<file path="src/rtl/jeff_tdm_demux8.sv">
// 1-to-8 TDM demultiplexer with frame sync and miss-tolerant flywheel.
// Optional macro JEFF_TDM_DEMUX8_INV_EN adds output qn = ~q.
module jeff_tdm_demux8 #(
  parameter int DW         = 1,
  parameter int MISS_LIMIT = 2
) (
  input  logic            clk,
  input  logic            rst,
  input  logic [DW-1:0]   din,
  input  logic            sync,
  input  logic            en_n,
  output logic [8*DW-1:0] q,
  output logic            frame_valid,
  output logic [2:0]      slot,
  output logic            locked,
  output logic            sync_err
`ifdef JEFF_TDM_DEMUX8_INV_EN
  ,
  output logic [8*DW-1:0] qn
`endif
);

  typedef enum logic [0:0] {HUNT = 1'b0, LOCKED = 1'b1} state_t;

  state_t          state, state_next;
  logic [2:0]      slot_next;
  logic [2:0]      miss_cnt, miss_next;
  logic [7*DW-1:0] shadow, shadow_next;
  logic [8*DW-1:0] q_next;
  logic            fv_next, se_next, locked_next;
  logic            do_cap;
  logic [2:0]      wr_slot;
  logic            miss_ok;

  assign miss_ok = (({1'b0, miss_cnt} + 4'd1) < 4'(MISS_LIMIT));

  // State register and all registered outputs.
  always_ff @(posedge clk or posedge rst) begin
    if (rst) begin
      state       <= HUNT;
      slot        <= 3'd0;
      miss_cnt    <= 3'd0;
      shadow      <= '0;
      q           <= '0;
      frame_valid <= 1'b0;
      sync_err    <= 1'b0;
      locked      <= 1'b0;
    end else begin
      state       <= state_next;
      slot        <= slot_next;
      miss_cnt    <= miss_next;
      shadow      <= shadow_next;
      q           <= q_next;
      frame_valid <= fv_next;
      sync_err    <= se_next;
      locked      <= locked_next;
    end
  end

  // Next-state, capture decision and datapath update.
  always_comb begin
    state_next  = state;
    slot_next   = slot;
    miss_next   = miss_cnt;
    locked_next = locked;
    se_next     = 1'b0;
    fv_next     = 1'b0;
    do_cap      = 1'b0;
    wr_slot     = slot;
    shadow_next = shadow;
    q_next      = q;

    if (!en_n) begin
      case (state)
        HUNT: begin
          if (sync) begin
            do_cap      = 1'b1;
            wr_slot     = 3'd0;
            miss_next   = 3'd0;
            state_next  = LOCKED;
            locked_next = 1'b1;
          end else begin
            slot_next = 3'd0;
          end
        end
        LOCKED: begin
          if (sync && (slot != 3'd0)) begin
            // Resync: drop the partial frame and restart at slot 0.
            se_next   = 1'b1;
            do_cap    = 1'b1;
            wr_slot   = 3'd0;
            miss_next = 3'd0;
          end else if (!sync && (slot == 3'd0)) begin
            if (miss_ok) begin
              do_cap    = 1'b1;
              wr_slot   = 3'd0;
              miss_next = miss_cnt + 3'd1;
            end else begin
              state_next  = HUNT;
              locked_next = 1'b0;
              slot_next   = 3'd0;
              miss_next   = 3'd0;
            end
          end else begin
            do_cap  = 1'b1;
            wr_slot = slot;
            if (slot == 3'd0) begin
              miss_next = 3'd0;
            end else begin
              miss_next = miss_cnt;
            end
          end
        end
        default: begin
          state_next  = HUNT;
          locked_next = 1'b0;
          slot_next   = 3'd0;
          miss_next   = 3'd0;
        end
      endcase
    end else begin
      state_next = state;
    end

    if (do_cap) begin
      slot_next = wr_slot + 3'd1;
    end else begin
      slot_next = slot_next;
    end

    for (int k = 0; k < 7; k++) begin
      shadow_next[k*DW +: DW] = (do_cap && (wr_slot == 3'(k))) ? din : shadow[k*DW +: DW];
    end

    // Slot 7 completes the frame straight into q; it never touches the shadow.
    if (do_cap && (wr_slot == 3'd7)) begin
      q_next  = {din, shadow};
      fv_next = 1'b1;
    end else begin
      q_next = q;
    end
  end

`ifdef JEFF_TDM_DEMUX8_INV_EN
  assign qn = ~q;
`endif

endmodule

</file>
<file path="config.mk">
export PLATFORM = ihp-sg13g2
export DESIGN_NAME = jeff_tdm_demux8
export DESIGN_NICKNAME = d
export VERILOG_FILES = /design/src/rtl/jeff_tdm_demux8.sv
export SDC_FILE = /design/constraint.sdc
export NUM_CORES = 1
export LEC_CHECK = 0
export ABC_AREA = 0
export BUFFER_PORTS_ARGS = -buffer_cell sg13g2_buf_2
export CAP_MARGIN = 20
export CORE_AREA = 25 25 88 91
export DETAILED_ROUTE_END_ITERATION = 7
export DIE_AREA = 0 0 113 116
export PLACE_DENSITY = 0.76
export SYNTH_ARGS = -nofsm -noshare
export SYNTH_HDL_FRONTEND = slang
export SYNTH_SLANG_ARGS = --single-unit
</file>
<file path="constraint.sdc">
create_clock -name clk -period 1.22 [get_ports clk]
set_input_delay 0.305 -clock clk [delete_from_list [all_inputs] [get_ports clk]]
set_output_delay 0.305 -clock clk [all_outputs]
set_load 0.01 [all_outputs]
</file>
Word-level counts from Yosys, hierarchy flattened. Cells that the tools add are included.

Flip-flop bits (word level): 25. Bits of input ports: 5. Output and inout port bits: 14. Logic and storage cells: 88.

Add/sub/neg operators: 3. Order comparisons: 1. Equality and inequality tests: 17. Muxes and demuxes: 34. Bitwise gates (word level): 2. Reduce and logical (&&, ||, !) cells: 17.

Operators with widths (number): 3-bit two-way mux (16); 3-bit one-hot mux with 2 select lines (3); 1-bit two-way mux (13); 3-bit == test (second input constant) (4); 1-bit logical AND (10); 5-bit AND reduction (2); 3-bit inequality test (second input constant) (3); 3-bit by 1-bit adder with 3-bit output (second input constant) (2); 3-bit by 2-bit == test with 1-bit output (second input constant) (2); 3-bit logical NOT (2); 2-bit inequality test (second input constant) (3); 3-bit by 1-bit adder with 4-bit output (second input constant) (1); 4-bit by 2-bit < comparator with 1-bit output (second input constant) (1); 2-bit by 1-bit inequality test with 1-bit output (second input constant) (2); 4-bit by 1-bit inequality test with 1-bit output (second input constant) (1); 1-bit one-hot mux with 2 select lines (2); 3-bit by 1-bit == test with 1-bit output (second input constant) (1); 3-bit by 1-bit inequality test with 1-bit output (second input constant) (1); 3-bit AND reduction (1); 3-bit nonzero test (1); 1-bit inverter (2); 1-bit logical NOT (1).

Logic depth before layout (Yosys ltp). Gate-level depths: netlist (run 1).

Word-level depth: 10. Gate-level depth with buffers: 5. Mapped depth without buffers: 3.

Least setup slack after synthesis (run 1). OpenSTA, ideal clock, no wires.

Path type: input to register. Start point: input en_n. End point: register q[0]. Library setup time: 0.122 ns. Arrival time: 0.861 ns. Required time: 1.098 ns. Setup slack: 0.237 ns. Stages: 5. Path buffers: 2. Path through: buf_8 > nor2b_2 > and4_1 > buf_8 > mux2_1.

Word-level cells in the longest chain between the ends: 3. Elaborated cells on any way between the ends: 4. Those cells by class: eq/ne (1); mux (2); reduce/logical (1).

Ends and longest elaborated chain: start, declared (line 11) `input logic en_n,`; 3-bit two-way mux (line 73) `if (!en_n) begin`; 3-bit == test (line 136) `if (do_cap && (wr_slot == 3'd7)) begin`; 1-bit logical AND (*) (line 136); end signal, assigned (line 53) `q <= q_next;`; end, declared (line 12) `output logic [8*DW-1:0] q,`.

Every way passes the cells marked *; elsewhere a longest branch is shown, timed or not. A chain may end at the register's enable or synchronous reset.

Worst setup path in the final report (run 1).
Start point: register slot[2]. End point: register q[4].

Word-level cells in the longest chain between the ends: 8. Elaborated cells on any way between the ends: 16. Those cells by class: eq/ne (1); mux (10); reduce/logical (5).

Ends and longest elaborated chain: start, declared (line 14) `output logic [2:0] slot,`; start signal, assigned (line 50) `slot <= slot_next;`; 3-bit logical NOT (line 93) `end else if (!sync && (slot == 3'd0)) begin`; 1-bit logical AND (line 93); 3-bit two-way mux (line 93); 3-bit two-way mux (line 87) `if (sync && (slot != 3'd0)) begin`; 3-bit one-hot mux with 2 select lines (line 74) `case (state)`; 3-bit two-way mux (line 73); 3-bit == test (line 136); 1-bit logical AND (*) (line 136).

Marked as above.

==> results.ini, run 1 <==
[grt]
grt_usage = 0.0330
grt_max_degree = 9
gr-total-overflow = 0
grt_pass1_vias = 689
antenna_found_initial = 0
grt_pass1_wl_mm = 4.59

[min_path]
min_path_type = flop to flop

[drt]
wl_per_cell_um = 25.2
viasPerCell = 5.97
antenna_left = 0
drt_first_pass_iters = 4
drc = 0
vias = 686
drtIter0Drc = 67
totalWireLength_mm = 2.89

[pwr]
peakVddDrop_mv = 8.56
p_per_area_mw_per_mm2 = 882
p_leak_nw = 130

[worst_setup_path]
max_stage_delay_ns = 0.25
crit_family = simple AND/OR/NAND/NOR gates
crit_arrival_ns = 1.10
crit_path_end_kind = flop
crit_type = flop to flop
cp_num_buf_inv = 1
slowest_stage = dfrbpq_1
path_cells = nor2b_2 > and4_1 > buf_8 > mux2_1
critPathMaxFanout = 8
cp-start-kind = flop
required_ns = 1.31

[outcome]
outcome = complete, no violations

[synthesis]
syn-num-nets = 90
ys_warn_count = 1
synth-seq-cells = 23
synth_area_per_cell_um2 = 22.0
synth-seq-area-share = 0.602
synth_cell_types = 17
netlist_instances = 85
synth_area_mm2 = 0.00187

[floorplanning]
io_pins = 19
tap_cells = 0
die_h_um = 116
fp.dieArea_mm2 = 0.0131
rows = 17
start_util = 0.467
die_w_um = 113
core-area_mm2 = 0.00401

[sta]
clock_skew_ns = 0.00251
fmax_mhz = 990
final.setup.tns_ns = 0
min_period_ns = 1.01
slew_viol_final = 0
rsz0062_at_grt = no
worst_slew_pin_slew_ns = 0.301
final_hold_viol_count = 0
drv_fanout = 0
period_share = 0.828
slew_headroom = 0.880
setup_viol = 0

[clock_tree]
clk_latency_ns = 0.20
root_buffer = buf_2
clk_path_buf_depth = 2
postCtsResizedCells = 0
clk_pin_slew_ns = 0.06
cts_inserted_buffers = 5
ctsHoldBuffers = 0
h-tree-depth = 2
clkSinkCount = 23
cts_tree = done
post-cts-setup-buffers = 0

[final_layout]
drive_gt1_frac = 0.226
fin_cells = 115
ff_latch_area_mm2 = 0.00113
multi_input_area_um2 = 646
syn_to_final_growth_pct = 12.0
num-nets-final = 121
diodes = 0
fillers = 224

[place]
place_inst = 109
place_hpwl_mm = 2.31
port-buffer-count = 18
gp_congestion = 0.495

[job]
drv_cap = 0

[through the flow]
step	hold WS (ns)	util	total power, mW	cell area, um2	setup WS (ns)
6_report	0.295	0.523	1.85	2100	0.210
4_1_cts	0.298	0.523	1.87	2100	0.201
3_5_place_dp	0.280	0.510	1.65	2040	0.101
5_1_grt	0.297	0.523	1.95	2100	0.115
3_3_place_gp	0.282	0.510	1.63	2040	0.124
2_1_floorplan	0.287	-	1.53	1870	0.237
[cell usage in the layout (no fill, tap or decap), types with 2 or more instances in the layout]
cell type and count:
buf_2 23, dfrbpq_1 23, mux2_1 16, buf_1 8, nand3_1 7, inv_1 6, nor2b_1 6, a21oi_1 5
nor2_1 4, nand2_1 3, nand4_1 3, o21ai_1 3, nor2b_2 2
[registers in the layout (all words and copies together) (netlist names)]
name,cells
q,8
shadow,7
slot,3
frame_valid,1
locked,1
miss_cnt,1
state,1
sync_err,1
[cells by family (layout without fill, tap and decap cells)]
family	count (synthesis)	in the layout	synth area share
simple gates	29	29	0.145
flops	23	23	0.602
mux	16	16	0.155
compound gates	9	9	0.0456
buf+inv	8	38	0.0524
[report_power, final]
group | total (mW) | switching (mW) | internal [mW]
Clock | 0.230 | 0.146 | 0.0842
Combinational | 0.290 | 0.128 | 0.162
Sequential | 1.33 | 0.0787 | 1.25
Total | 1.85 | 0.352 | 1.50
[synth_stat cells]
cell type	instances	area [um2]
buf_8	3	70.8
nor4_1	1	10.9
nor2b_1	6	54.4
and4_1	1	14.5
mux2_1	16	290
o21ai_1	3	27.2
nand2_1	3	21.8
nor3_1	1	9.07
nand4_1	3	32.7
a21oi_1	5	45.4
a21o_1	1	12.7
inv_1	5	27.2
nor2_1	4	29.0
and2_1	1	9.07
dfrbpq_1	23	1130
nand3_1	7	63.5
nor2b_2	2	25.4
[layer usage]
layer / routed length (um) / global-route usage / vias to the layer above
Metal5: 0 / 0 / -
Metal4: 23 / 0 / 0
Metal3: 1350 / 0.0529 / 4
Metal2: 1520 / 0.0819 / 305
Metal1: - / - / 377
[worst paths after layout]
kind,from,end,slack [ns],cells past startpoint
worst min-delay path,locked$_DFFE_PP0P_,locked$_DFFE_PP0P_,0.29,2
min in group asynchronous,rst,q[6]$_DFFE_PP0P_,0.35,2
worst max register to register,slot[2]$_DFFE_PP0P_,q[4]$_DFFE_PP0P_,0.21,4
worst min register to register,locked$_DFFE_PP0P_,locked$_DFFE_PP0P_,0.29,2
max in group asynchronous,rst,q[0]$_DFFE_PP0P_,0.60,3
worst max-delay path,slot[2]$_DFFE_PP0P_,q[4]$_DFFE_PP0P_,0.21,4
[cell type report]
cell class | count | area share
Sequential cell | 23 | 0.538
Multi-Input combinational cell | 54 | 0.308
Timing Repair Buffer | 27 | 0.117
Clock buffer | 5 | 0.0216
Inverter | 5 | 0.0130
Clock inverter | 1 | 0.00260
[worst reg2reg max path, delay by kind of cell (launching register included)]
family        cells  stage delay (ns)
buf+inv           1             0.11
flops             1             0.25
mux               1             0.15
simple gates      2             0.39
Note: power is estimated with default switching activity, not from simulation.
==> run 2: changes to the inputs <==
--- a/config.mk
+++ b/config.mk
@@ -8,10 +8,10 @@
 export ABC_AREA = 0
 export BUFFER_PORTS_ARGS = -buffer_cell sg13g2_buf_2
 export CAP_MARGIN = 20
-export CORE_AREA = 25 25 88 91
+export CORE_MARGIN = 25
+export CORE_UTILIZATION = 48
 export DETAILED_ROUTE_END_ITERATION = 7
-export DIE_AREA = 0 0 113 116
-export PLACE_DENSITY = 0.76
+export PLACE_DENSITY = 0.79
 export SYNTH_ARGS = -nofsm -noshare
 export SYNTH_HDL_FRONTEND = slang
 export SYNTH_SLANG_ARGS = --single-unit
==> constraint.sdc (replaced) <==
create_clock -name clk -period 0.8 [get_ports clk]
set_input_delay 0.2 -clock clk [delete_from_list [all_inputs] [get_ports clk]]
set_output_delay 0.2 -clock clk [all_outputs]
set_load 0.01 [all_outputs]
==> results.ini, run 2 (synthesis results as in run 1) <==
[outcome]
outcome = finished, violations left
violations = setup timing

[pwr]
clockPowerShare = 0.125
power.switching_mw = 0.585
p_per_area_mw_per_mm2 = 1280
power_frac_seq = 0.675
pwr-share-comb = 0.200
p_int_mw = 2.40
p_sw_frac = 0.196
design_power_total_mw = 2.98
p_leak_nw = 104
peakVddDrop_mv = 7.60

[final_layout]
final_common_cell = buf_2
multi_input_area_um2 = 670
ff_latch_area_mm2 = 0.00113
mostFrequentLayoutCells = buf_2, dfrbpq_1, mux2_1, buf_1, nand3_1
diodes = 0
syn_to_final_growth_pct = 24.3
largest_register = q
finalInstanceArea_mm2 = 0.00233
fin_cells = 134
largest_reg_flops = 8
biggestRegsByFlops = q: 8 flops, shadow: 7 flops, slot: 3 flops
fillers = 187
num-nets-final = 139
drive_gt1_frac = 0.321

[grt]
gr-total-overflow = 0
grt_max_degree = 9
antenna_found_initial = 0
grt_pass1_vias = 791
grt_usage = 0.0377
grt_pass1_wl_mm = 5.07

[sta]
fmax_mhz = 1130
final_hold_viol_count = 0
worst_slew_pin_slew_ns = 0.165
drv_fanout = 0
slew_headroom = 0.934
slew_viol_final = 0
setup_viol = 18
clock_skew_ns = 0.00666
setup_slack_ns = -0.0823
min_period_ns = 0.882
period_share = 1.10
rsz0062_at_grt = yes

[worst_setup_path]
crit_type = flop to flop
crit_arrival_ns = 0.97
required_ns = 0.88
cp-start-kind = flop
critPathMaxFanout = 8
crit_path_end_kind = flop

[floorplanning]
die_w_um = 112
fp.dieArea_mm2 = 0.0126
core-area_mm2 = 0.00374
tap_cells = 0
start_util = 0.500
rows = 16
die_h_um = 112
io_pins = 19

[drt]
wl_metal3_mm = 1.33
viasPerCell = 5.58
antenna_left = 0
vias = 748
wl_metal4_um = 55
metal2_length_mm = 1.68
drc = 0
wl_per_cell_um = 22.9
totalWireLength_mm = 3.06
top_layer = Metal4
drtIter0Drc = 77
drt_first_pass_iters = 4

[clock_tree]
ctsHoldBuffers = 0
clk_pin_slew_ns = 0.07
clk_latency_ns = 0.20
cts_inserted_buffers = 5
root_buffer = buf_2
h-tree-depth = 2
clkSinkCount = 23
cts_tree = done
clk_path_buf_depth = 2

[job]
drv_cap = 0

[place]
gp_congestion = 0.504
dpl_cell_area_mm2 = 0.00220
place_hpwl_mm = 2.43
place_inst = 126
port-buffer-count = 18

[min_path]
min_path_type = input pin to flop

## run 2: cell types whose count changed in the layout (fill, tap and decap cells not counted), sizes merged
cell and change:
buf +19
## run 2: power groups by stage
stage / Combinational [mW] / Clock (mW) / Sequential (mW)
final: 0.595 / 0.373 / 2.02
after global routing: 0.660 / 0.433 / 2.04
after CTS: 0.574 / 0.390 / 2.02
after detailed placement: 0.546 / 0 / 2.05
after global placement: 0.531 / 0 / 2.04
after floorplan: 0.288 / 0 / 2.05
## run 2: layout make-up
class	count	share of cell area
clock inverter	1	0.00234
timing repair buffer	45	0.189
multi-input combinational	54	0.288
inverter	5	0.0117
clock buffer	6	0.0226
sequential	23	0.487
## run 2: critical path, stage by stage (launching register included)
cell and delay (ns):
dfrbpq_2 0.20, nor2b_2 0.11, and4_1 0.20, buf_8 0.10, mux2_1 0.16
## run 2: metal layers
layer   track usage  vias up
Metal1            -      415
Metal2       0.0975      314
Metal3       0.0580       19
Metal4            0        0
Metal5            0        -
## run 2: path summary, 6_finish.rpt
| path | start | endpoint | slack, ns | depth (start not counted) |
|---|---|---|---|---|
| min | din | q[7]$_DFFE_PP0P_ | 0.24 | 2 |
| min reg2reg | locked$_DFFE_PP0P_ | locked$_DFFE_PP0P_ | 0.30 | 2 |
| max reg2reg | state$_DFFE_PP0N_ | q[6]$_DFFE_PP0P_ | -0.08 | 4 |
| max in group asynchronous | rst | q[4]$_DFFE_PP0P_ | 0.33 | 3 |
| max | state$_DFFE_PP0N_ | q[6]$_DFFE_PP0P_ | -0.08 | 4 |
| min in group asynchronous | rst | q[0]$_DFFE_PP0P_ | 0.25 | 2 |
## run 2: repair_timing
item                       CTS  global route
setup buffers                0             1
gates resized for setup      7             3
pin swaps                    5             2
setup endpoints to repair   20            22
## run 2: metrics by stage
stage               hold WS (ns)   util  setup TNS (ns)  worst slack (ns)
floorplan                  0.280      -          -0.606           -0.0727
global placement           0.272  0.587           -1.52            -0.116
detailed placement         0.294  0.587           -1.84            -0.121
CTS                        0.233  0.613          -0.855           -0.0863
global route               0.227  0.621           -1.82            -0.114
finish                     0.239  0.621          -0.842           -0.0823
==> run 3: changes to the inputs <==
--- a/config.mk
+++ b/config.mk
@@ -5,11 +5,11 @@
 export SDC_FILE = /design/constraint.sdc
 export NUM_CORES = 1
 export LEC_CHECK = 0
-export ABC_AREA = 0
+export ABC_AREA = 1
 export BUFFER_PORTS_ARGS = -buffer_cell sg13g2_buf_2
 export CAP_MARGIN = 20
 export CORE_MARGIN = 25
-export CORE_UTILIZATION = 48
+export CORE_UTILIZATION = 49
 export DETAILED_ROUTE_END_ITERATION = 7
 export PLACE_DENSITY = 0.79
 export SYNTH_ARGS = -nofsm -noshare
==> results.ini, run 3 <==
[floorplanning]
tap_cells = 0
io_pins = 19
die_w_um = 115
die_h_um = 115
fp.dieArea_mm2 = 0.0132
rows = 16
start_util = 0.532
core-area_mm2 = 0.00386

[pwr]
p_per_area_mw_per_mm2 = 1290
p_leak_nw = 85.8
p_sw_frac = 0.247
clockPowerShare = 0.107
power.switching_mw = 0.907
pwr-share-comb = 0.305
peakVddDrop_mv = 13.2
p_int_mw = 2.76
power_frac_seq = 0.588

[clock_tree]
clk_pin_slew_ns = 0.07
root_buffer = buf_2
clk_path_buf_depth = 2
clkSinkCount = 23
ctsHoldBuffers = 0
cts_tree = done
cts_inserted_buffers = 5
h-tree-depth = 2
clk_latency_ns = 0.20

[sta]
rsz0062_at_grt = yes
slew_viol_final = 0
clock_skew_ns = 0.00774
setup_slack_ns = -0.215
setup_viol = 23
slew_headroom = 0.930
min_period_ns = 1.01
period_share = 1.27
final_hold_viol_count = 0
worst_slew_pin_slew_ns = 0.175
fmax_mhz = 986
drv_fanout = 0

[min_path]
min_path_type = input pin to flop
hold_path.startpoint = din
whs_path_depth = 3
holdPathEnd = shadow[1]$_DFFE_PP0P_

[outcome]
outcome = finished, violations left
violations = setup timing

[synthesis]
synth_compound_area_frac = 0.0557
synth_area_per_cell_um2 = 16.4
synth.top_cell.area_share = 0.549
synth_comb_area_leader = simple AND/OR/NAND/NOR gates
synth_area_mm2 = 0.00205
ys_warn_count = 1
netlist_instances = 125
synth-xor-area-share = 0
synth_area_leaders = dfrbpq_1, nand2_1, nand4_1, o21ai_1, buf_8
synth-seq-cells = 23
synth-simple-area-share = 0.323
synth_flop_cell = dfrbpq_1
yosysMostFrequentCell = nand2_1
synth_cell_types = 19
synth_top_cell_by_area = dfrbpq_1
synth-seq-area-share = 0.549
synth_common_cells = nand2_1, dfrbpq_1, nand4_1
syn-num-nets = 130
muxShareOfSynthArea = 0

[worst_setup_path]
crit_path_end_kind = flop
rr_worst_depth = 7
cp_num_buf_inv = 2
crit_arrival_ns = 1.09
slowest_stage = dfrbpq_2
required_ns = 0.88
timing.rr.end = q[3]$_DFFE_PP0P_
crit_type = flop to flop
rrSetupSlack_ns = -0.21
critPathMaxFanout = 8
cp-start-kind = flop
crit_top_cell = nor2_2
crit_family = simple AND/OR/NAND/NOR gates
path_cells = inv_4 > nor2_2 > nor2_2 > a21oi_2 > buf_8 > nand4_1 > nand2_2
max_stage_delay_ns = 0.23
reg2reg_from = state$_DFFE_PP0N_

[grt]
grt_pass1_vias = 1104
gr-total-overflow = 0
use_metal2 = 0.134
antenna_found_initial = 0
grt_max_degree = 9
grt_pass1_wl_mm = 6.78
metal4_usage = 0.00406
gr-usage-metal3 = 0.0664
grt-busiest-layer = Metal2
grt_usage = 0.0489

[drt]
drc = 0
wl_per_cell_um = 23.5
drt_first_pass_iters = 5
antenna_left = 0
viasPerCell = 6.03
drtIter0Drc = 117
totalWireLength_mm = 4.47
vias = 1146

[final_layout]
fillers = 173
biggestRegsByFlops = q: 8 flops, shadow: 7 flops, slot: 3 flops
num-nets-final = 194
final_common_cell = buf_1
diodes = 0
drive_gt1_frac = 0.368
finalInstanceArea_mm2 = 0.00284
fin_cells = 190
largest_reg_flops = 8
largest_register = q
syn_to_final_growth_pct = 38.4
mostFrequentLayoutCells = buf_1, buf_2, nand4_1, nand2_1, dfrbpq_1

[place]
place_hpwl_mm = 3.15
place_inst = 177
gp_congestion = 0.469
port-buffer-count = 18
dpl_cell_area_mm2 = 0.00251
dpl_worst_slack_ns = -0.243

[job]
drv_cap = 0

-- run 3: cell types whose count changed after synthesis, moves of 2 or more --
cell,previous run,this run
nor2_2,0,4
mux2_1,16,0
nand4_1,3,21
nand2_2,0,4
inv_1,5,8
buf_2,0,2
nand3_1,7,4
nand2_1,3,34
a21oi_1,5,2
nor2b_2,2,0
o21ai_1,3,9
nor2b_1,6,0
-- run 3: logic make-up (layout without fill, tap and decap cells) --
| kind of cell | Yosys count | after routing |
|---|---|---|
| and+or+nand+nor | 74 | 74 |
| AOI/OAI and AO/OA | 12 | 12 |
| DFF | 23 | 23 |
| buffers and inverters | 16 | 81 |
-- run 3: worst max path at each step --
stage                             start                to  slack, ns  cells past startpoint
floorplan           slot[2]$_DFFE_PP0P_  q[0]$_DFFE_PP0P_      -0.12                      8
global placement                   en_n  q[1]$_DFFE_PP0P_      -0.20                      9
detailed placement                 en_n  q[2]$_DFFE_PP0P_      -0.24                      9
CTS                   state$_DFFE_PP0N_  q[5]$_DFFE_PP0P_      -0.13                      7
global route          state$_DFFE_PP0N_  q[3]$_DFFE_PP0P_      -0.29                      7
finish                state$_DFFE_PP0N_  q[3]$_DFFE_PP0P_      -0.21                      7
-- run 3: timing repair --
item | 4_1_cts | 5_1_grt
setup endpoints to repair | 23 | 25
pin swaps | 5 | 6
gates resized for setup | 20 | 16
setup buffers | 2 | 7
-- run 3: area by class of cell --
cell class              instances  area [um2]  share of cell area
clock buffers                   7        59.9              0.0211
repair buffers                 63         748               0.263
clock inverters                 1        5.44             0.00191
inverters                      10        63.5              0.0223
flip-flops and latches         23        1130               0.399
multi-input cells              86         833               0.293
-- run 3: routing by layer --
layer	routed length, um	vias up	part of all wire
Metal1	-	575	-
Metal3	1740	53	0.39
Metal4	299	3	0.067
Metal5	12	-	0.0027
Metal2	2420	515	0.54
-- run 3: worst min-delay path, stage by stage --
cell and delay [ns]:
buf_2 0.11, nand4_1 0.06, nand2_1 0.04
-- run 3: metrics by stage --
step	TNS (ns)	utilization	hold slack [ns]	total power, mW
finish	-3.06	0.736	0.236	3.66
global route	-4.82	0.736	0.212	3.86
CTS	-1.90	0.694	0.222	3.46
detailed placement	-3.49	0.650	0.285	2.99
global placement	-3.05	0.650	0.281	2.95
floorplan	-1.36	-	0.268	2.59
-- run 3: power groups by stage --
stage | logic, mW | clock network [mW] | registers, mW
6_report | 1.12 | 0.393 | 2.15
4_1_cts | 0.916 | 0.406 | 2.14
3_3_place_gp | 0.810 | 0 | 2.14
5_1_grt | 1.22 | 0.461 | 2.18
2_1_floorplan | 0.432 | 0 | 2.16
3_5_place_dp | 0.840 | 0 | 2.15
